### src/rtl/instr_fetch_mem.sv
// Instruction memory with registered fetch, program loading and an end-of-program
// drain sequence that halts the fetch unit a fixed number of cycles after the marker.
module instr_fetch_mem #(
    parameter int          XLEN     = 32,
    parameter int          DEPTH    = 64,
    parameter int          DRAIN    = 6,
    parameter logic [31:0] END_WORD = 32'h0000_0000
) (
    input  logic                     clk,
    input  logic                     rst,
    input  logic [XLEN-1:0]          pc,
    input  logic                     stall,
    input  logic                     ld_en,
    input  logic [$clog2(DEPTH)-1:0] ld_addr,
    input  logic [31:0]              ld_data,
    output logic [31:0]              instruction,
    output logic                     inst_valid,
    output logic                     misaligned,
    output logic                     out_of_range,
    output logic                     mostrar,
    output logic                     done
);
    localparam int              AW       = $clog2(DEPTH);
    localparam int              CW       = $clog2(DRAIN) + 1;
    localparam logic [31:0]     NOP      = 32'h0000_0013;
    localparam logic [XLEN-1:0] DEPTH_X  = XLEN'(DEPTH);
    localparam logic [CW-1:0]   CNT_LOAD = CW'(DRAIN - 1);
    localparam logic [CW-1:0]   CNT_ONE  = CW'(1);

    typedef enum logic [1:0] {
        S_RUN,
        S_DRAIN,
        S_HALT
    } state_t;

    state_t        state, state_n;
    logic [CW-1:0] cnt, cnt_n;
    logic [31:0]   instr_n;
    logic          valid_n, mis_n, oor_n, mostrar_n, done_n;

    logic [31:0]     mem [DEPTH];
    logic [XLEN-1:0] word_idx;
    logic [31:0]     fetch_word;
    logic            fetch_mis, fetch_oor;

    // Program storage is never reset, so a loaded program survives rst.
    always_ff @(posedge clk) begin
        if (ld_en) begin
            mem[ld_addr] <= ld_data;
        end
    end

    // Word selection; the read is sampled by the output register, giving
    // read-before-write behaviour against a same-edge load.
    always_comb begin
        word_idx   = {2'b00, pc[XLEN-1:2]};
        fetch_word = mem[word_idx[AW-1:0]];
        fetch_mis  = 1'b0;
        fetch_oor  = 1'b0;
        if (pc[1:0] != 2'b00) begin
            fetch_word = NOP;
            fetch_mis  = 1'b1;
        end else if (word_idx >= DEPTH_X) begin
            fetch_word = END_WORD;
            fetch_oor  = 1'b1;
        end
    end

    always_comb begin
        state_n   = state;
        cnt_n     = cnt;
        instr_n   = instruction;
        valid_n   = inst_valid;
        mis_n     = misaligned;
        oor_n     = out_of_range;
        mostrar_n = mostrar;
        done_n    = done;
        case (state)
            S_RUN: begin
                if (!stall) begin
                    instr_n = fetch_word;
                    valid_n = 1'b1;
                    mis_n   = fetch_mis;
                    oor_n   = fetch_oor;
                    if (fetch_word == END_WORD) begin
                        state_n = S_DRAIN;
                        cnt_n   = CNT_LOAD;
                        if (CNT_LOAD == CNT_ONE) begin
                            mostrar_n = 1'b1;
                        end
                    end
                end
            end
            S_DRAIN: begin
                // Counter is always >= 1 here, so the decrement cannot wrap.
                if (!stall) begin
                    cnt_n = cnt - CNT_ONE;
                    if (cnt_n == CNT_ONE) begin
                        mostrar_n = 1'b1;
                    end
                    if (cnt_n == '0) begin
                        state_n = S_HALT;
                        done_n  = 1'b1;
                        valid_n = 1'b0;
                        instr_n = NOP;
                        mis_n   = 1'b0;
                        oor_n   = 1'b0;
                    end else begin
                        instr_n = fetch_word;
                        valid_n = 1'b1;
                        mis_n   = fetch_mis;
                        oor_n   = fetch_oor;
                    end
                end
            end
            default: begin
            end
        endcase
    end

    always_ff @(posedge clk or posedge rst) begin
        if (rst) begin
            state        <= S_RUN;
            cnt          <= '0;
            instruction  <= NOP;
            inst_valid   <= 1'b0;
            misaligned   <= 1'b0;
            out_of_range <= 1'b0;
            mostrar      <= 1'b0;
            done         <= 1'b0;
        end else begin
            state        <= state_n;
            cnt          <= cnt_n;
            instruction  <= instr_n;
            inst_valid   <= valid_n;
            misaligned   <= mis_n;
            out_of_range <= oor_n;
            mostrar      <= mostrar_n;
            done         <= done_n;
        end
    end

endmodule

### config.mk
export PLATFORM = asap7
export DESIGN_NAME = instr_fetch_mem
export DESIGN_NICKNAME = d
export VERILOG_FILES = /design/src/rtl/instr_fetch_mem.sv
export SDC_FILE = /design/constraint.sdc
export NUM_CORES = 2
export LEC_CHECK = 0
export ABC_CLOCK_PERIOD_IN_PS = 1100
export BUFFER_PORTS_ARGS = -buffer_cell BUFx2_ASAP7_75t_R
export CAP_MARGIN = 20
export CORE_ASPECT_RATIO = 1.25
export CORE_MARGIN = 0.5
export CORE_UTILIZATION = 50
export CORNER = WC
export CTS_CLUSTER_DIAMETER = 30
export CTS_CLUSTER_SIZE = 40
export DETAILED_ROUTE_END_ITERATION = 8
export PLACE_DENSITY = 0.66
export SYNTH_ARGS = -nofsm -noshare
export SYNTH_HDL_FRONTEND = slang
export SYNTH_SLANG_ARGS = --single-unit
### constraint.sdc
# times in ps, capacitances in fF
create_clock -name clk -period 1100 [get_ports clk]
set_input_delay 220 -clock clk [delete_from_list [all_inputs] [get_ports clk]]
set_output_delay 220 -clock clk [all_outputs]
set_load 1 [all_outputs]
==> summary.txt <==
STA
  – Max frequency: approximately 1000 MHz
  – Max-slew violation count: 0
  – Worst-case clock skew: between 15 and 20 ps
  – Fin crit share: 86.9%
  – Max-slew headroom: 12.4%
  – Worst-margin pin slew: between 200 and 300 ps
  – Final setup vio count: 0
  – Hold Worst Slack: between 70 and 80 ps
  – Setup slack after layout: 145 ps
  – RSZ-0062 raised after global routing: false
  – Hold Fails Final Rpt: 0
  – Post-layout minimum cycle time: between 900 and 1000 ps
  – TNS Setup: 0 ps

Place
  – Buffers on Ports: 110
  – Gp weighted congestion: 0.589
  – HPWL Detailed: between 20000 and 25000 µm
  – Dpl cells: 11000
  – Setup slack at placement: roughly 24 ps
  – DP Area: 0.00137 mm²

Clock tree
  – H-tree levels: 2
  – Clk sinks: ~2100
  – CTS clock-pin slew for the worst setup and hold paths: 39 ps
  – Post-CTS Resized: 0
  – Num CTS Buffers: 58
  – Clock Latency Late Sink: 153 ps
  – Post-CTS Setup Inserts: 0
  – # hold bufs at CTS: 0
  – TritonCTS clock tree: built
  – Clock root buffer: BUFx16f
  – CTS Buffer Depth: 3

Yosys
  – Synth area leader: DFFHQNx1
  – Area contributors post-synth: DFFHQNx1, AO21x1, NOR2x1
  – Post-synthesis register bit count: around 2100
  – Ys Warns: 1
  – Top-area cell type share of the netlist area: 43.0%
  – Post-synthesis cell type count: 39
  – Mapped Cells: 11000
  – Avg Inst Size Synth: around 0.13 µm²
  – Sequential area share after synthesis: between 40% and 50%
  – Cell area after synthesis: 0.00139 mm²

Cells and area
  – Layout Cells excl Fill: roughly 11000
  – Nets@finish: roughly 11000
  – Area growth syn-to-layout: 0.853%
  – Post-Layout Inst Area: 0.00140 mm²
  – Share of cells above drive strength 1: 17.3%
  – Number of diodes: 0
  – Layout Utilization: slightly above 50%

Detailed routing
  – Via Count: between 90000 and 100k
  – Routed length on M2: 13600 µm
  – M3 WL post-DR: about 19000 µm
  – Vias/cell: around 8.7
  – Antenna-violating nets left: 0
  – Total detailed-routing wirelength: between 30000 and 40000 µm
  – Drt drc: 0
  – Router iterations before antenna repair: 6
  – Routed len/inst: roughly 3.4 µm
  – WL M4: 4330 µm
  – Iteration-0 DRC Markers: around 2800

Power and ir drop
  – Total power: around 4.6 mW
  – Peak supply drop: 2.21 mV
  – Static leakage: 15000 nW
  – Pwr per Cell Area: ~3300 mW/mm²
  – Switching part of the total: between 20% and 30%
  – Clock Power Share: roughly a fifth
  – Sequential share of power: a little under three fifths
  – Logic pwr share: approximately 23%
  – Internal cell power: between 3 and 4 mW
  – Switching power: ~1.2 mW

Critical path
  – Worst EP arrival: 1070 ps
  – Crit Reg-Reg Startpoint: mem[18][22]
  – Crit Path Class: primary input to flip-flop
  – R2r setup slk: ~310 ps
  – Setup crit start kind: primary input
  – CP endpoint kind: flip-flop
  – Crit Path Max Fanout: 34
  – R2R Path End: cnt[2]
  – R2R cell count: 12
  – Worst endpoint required time: around 1200 ps

Floorplanning
  – Initial Utilization: about half
  – Die area: 0.00288 mm²
  – Core Region: approximately 0.0028 mm²
  – Die H: between 50 and 60 µm
  – Std-Cell Rows: 218
  – I/O pin count: between 100 and 150
  – Chip Width: a little under 50 µm

Run status
  – Outcome: complete, no violations

GRT
  – First-pass GRT wire length: approximately 53000 µm
  – Global route overflow: 0
  – GRT Overall Usage: between 10% and 20%
  – Vias in the first global route: about 82000
  – Largest net degree at the start of global routing: 91

Min path
  – Min-delay worst type: primary input to async pin

Job
  – Max cap viols: 0
==> critical path: stages <==
cell     delay, ps
BUFx8           42
INVx4           43
BUFx6f          57
BUFx3           91
AO21x1          49
AO22x1          36
OR3x1           26
AO33x2          56
NOR3x1          48
OR4x1           69
OR5x1           84
OR5x1           69
OR4x1           82
BUFx3           42
AOI21x1         16
==> logic make-up after synthesis <==
| family | synth area share [%] |
|---|---|
| AO/OA/AOI/OAI | 24.6 |
| XOR/XNOR | 0.0116 |
| buffers and inverters | 7.90 |
| flip-flops | 44.2 |
| other | 0.00315 |
| AND/OR/NAND/NOR | 23.3 |
==> sequential cells by signal, summed over array words and instances (netlist names) <==
signal        flops
out_of_range      1
misaligned        1
mostrar           1
done              1
state             2
mem            2048
cnt               4
instruction      32
inst_valid        1
==> per-layer routing <==
metal | vias to the layer above | global-route usage [%]
M2 | 54400 | 35.6
M7 | - | 0
M3 | 6498 | 32.1
M5 | 4 | 1.98
M4 | 338 | 2.80
M1 | 35400 | -
M6 | 0 | 0
==> worst max-delay path by stage <==
stage | end | startpoint | cells past startpoint
detailed placement | cnt[2] | pc[2] | 14
floorplan | cnt[1] | pc[3] | 13
CTS | cnt[2] | pc[2] | 14
global route | cnt[2] | pc[2] | 15
finish | cnt[2] | pc[2] | 15
global placement | cnt[2] | pc[2] | 15
==> power by group through the flow <==
stage          clock, mW  sequential, mW  combinational, mW
2_1_floorplan          0            2.64              0.936
3_3_place_gp           0            2.66               1.02
3_5_place_dp           0            2.67               1.03
4_1_cts            0.972            2.61               1.03
5_1_grt             1.01            2.62               1.09
6_report           0.972            2.60               1.04
==> final cells by class <==
class / instances / area [µm²]
timing repair buffer: 499 / 46.5
fill: 13600 / 1370
sequential: 2091 / 613
clock inverter: 1 / 0.554
tie: 43 / 1.88
multi-input combinational: 7124 / 665
tap: 546 / 15.9
clock buffer: 66 / 26.5
inverter: 685 / 30.2
==> Yosys cell counts <==
cell type and count:
INVx1 684, NOR2x1 2074, XNOR2x2 1, AOI211x1 34, AOI21x1 30, OA22x2 6, AO32x1 22, AOI22x1 7
AO33x2 57, BUFx3 72, BUFx2 987, OA211x2 703, TIEHIx1 1, OR3x1 160, NAND2x1 869, AND2x2 315
INVx2 1, OA31x2 2, AO22x1 62, AND4x1 25, BUFx6f 5, AOI221x1 8, DFFASRHQNx1 43, AND3x1 61
OR2x2 64, OA33x2 36, BUFx12f 1, DFFHQNx1 2048, OAI21x1 28, BUFx4f 4, AO221x1 32, AO21x1 2362
OR5x1 28, AND5x1 1, OA21x2 60, NOR3x1 3, OR4x1 67, OAI22x1 5, NAND3x1 2
==> cells in the final DEF (no fill, tap or decap), types with 3 or more instances in the layout <==
cell type,n
AND2x2,315
AND3x1,61
AND4x1,25
AO21x1,2362
AO221x1,32
AO22x1,62
AO32x1,22
AO33x2,57
AOI211x1,34
AOI21x1,30
AOI221x1,8
AOI22x1,7
BUFx16f,5
BUFx2,287
BUFx24,56
BUFx3,68
BUFx5,58
BUFx6f,87
DFFASRHQNx1,43
DFFHQNx1,2048
INVx1,678
INVx4,4
NAND2x1,869
NOR2x1,2074
NOR3x1,3
OA211x2,703
OA21x2,60
OA22x2,6
OA33x2,36
OAI21x1,28
OAI22x1,5
OR2x2,64
OR3x1,160
OR4x1,67
OR5x1,28
TIEHIx1,43
(Power assumes the default switching activity.)
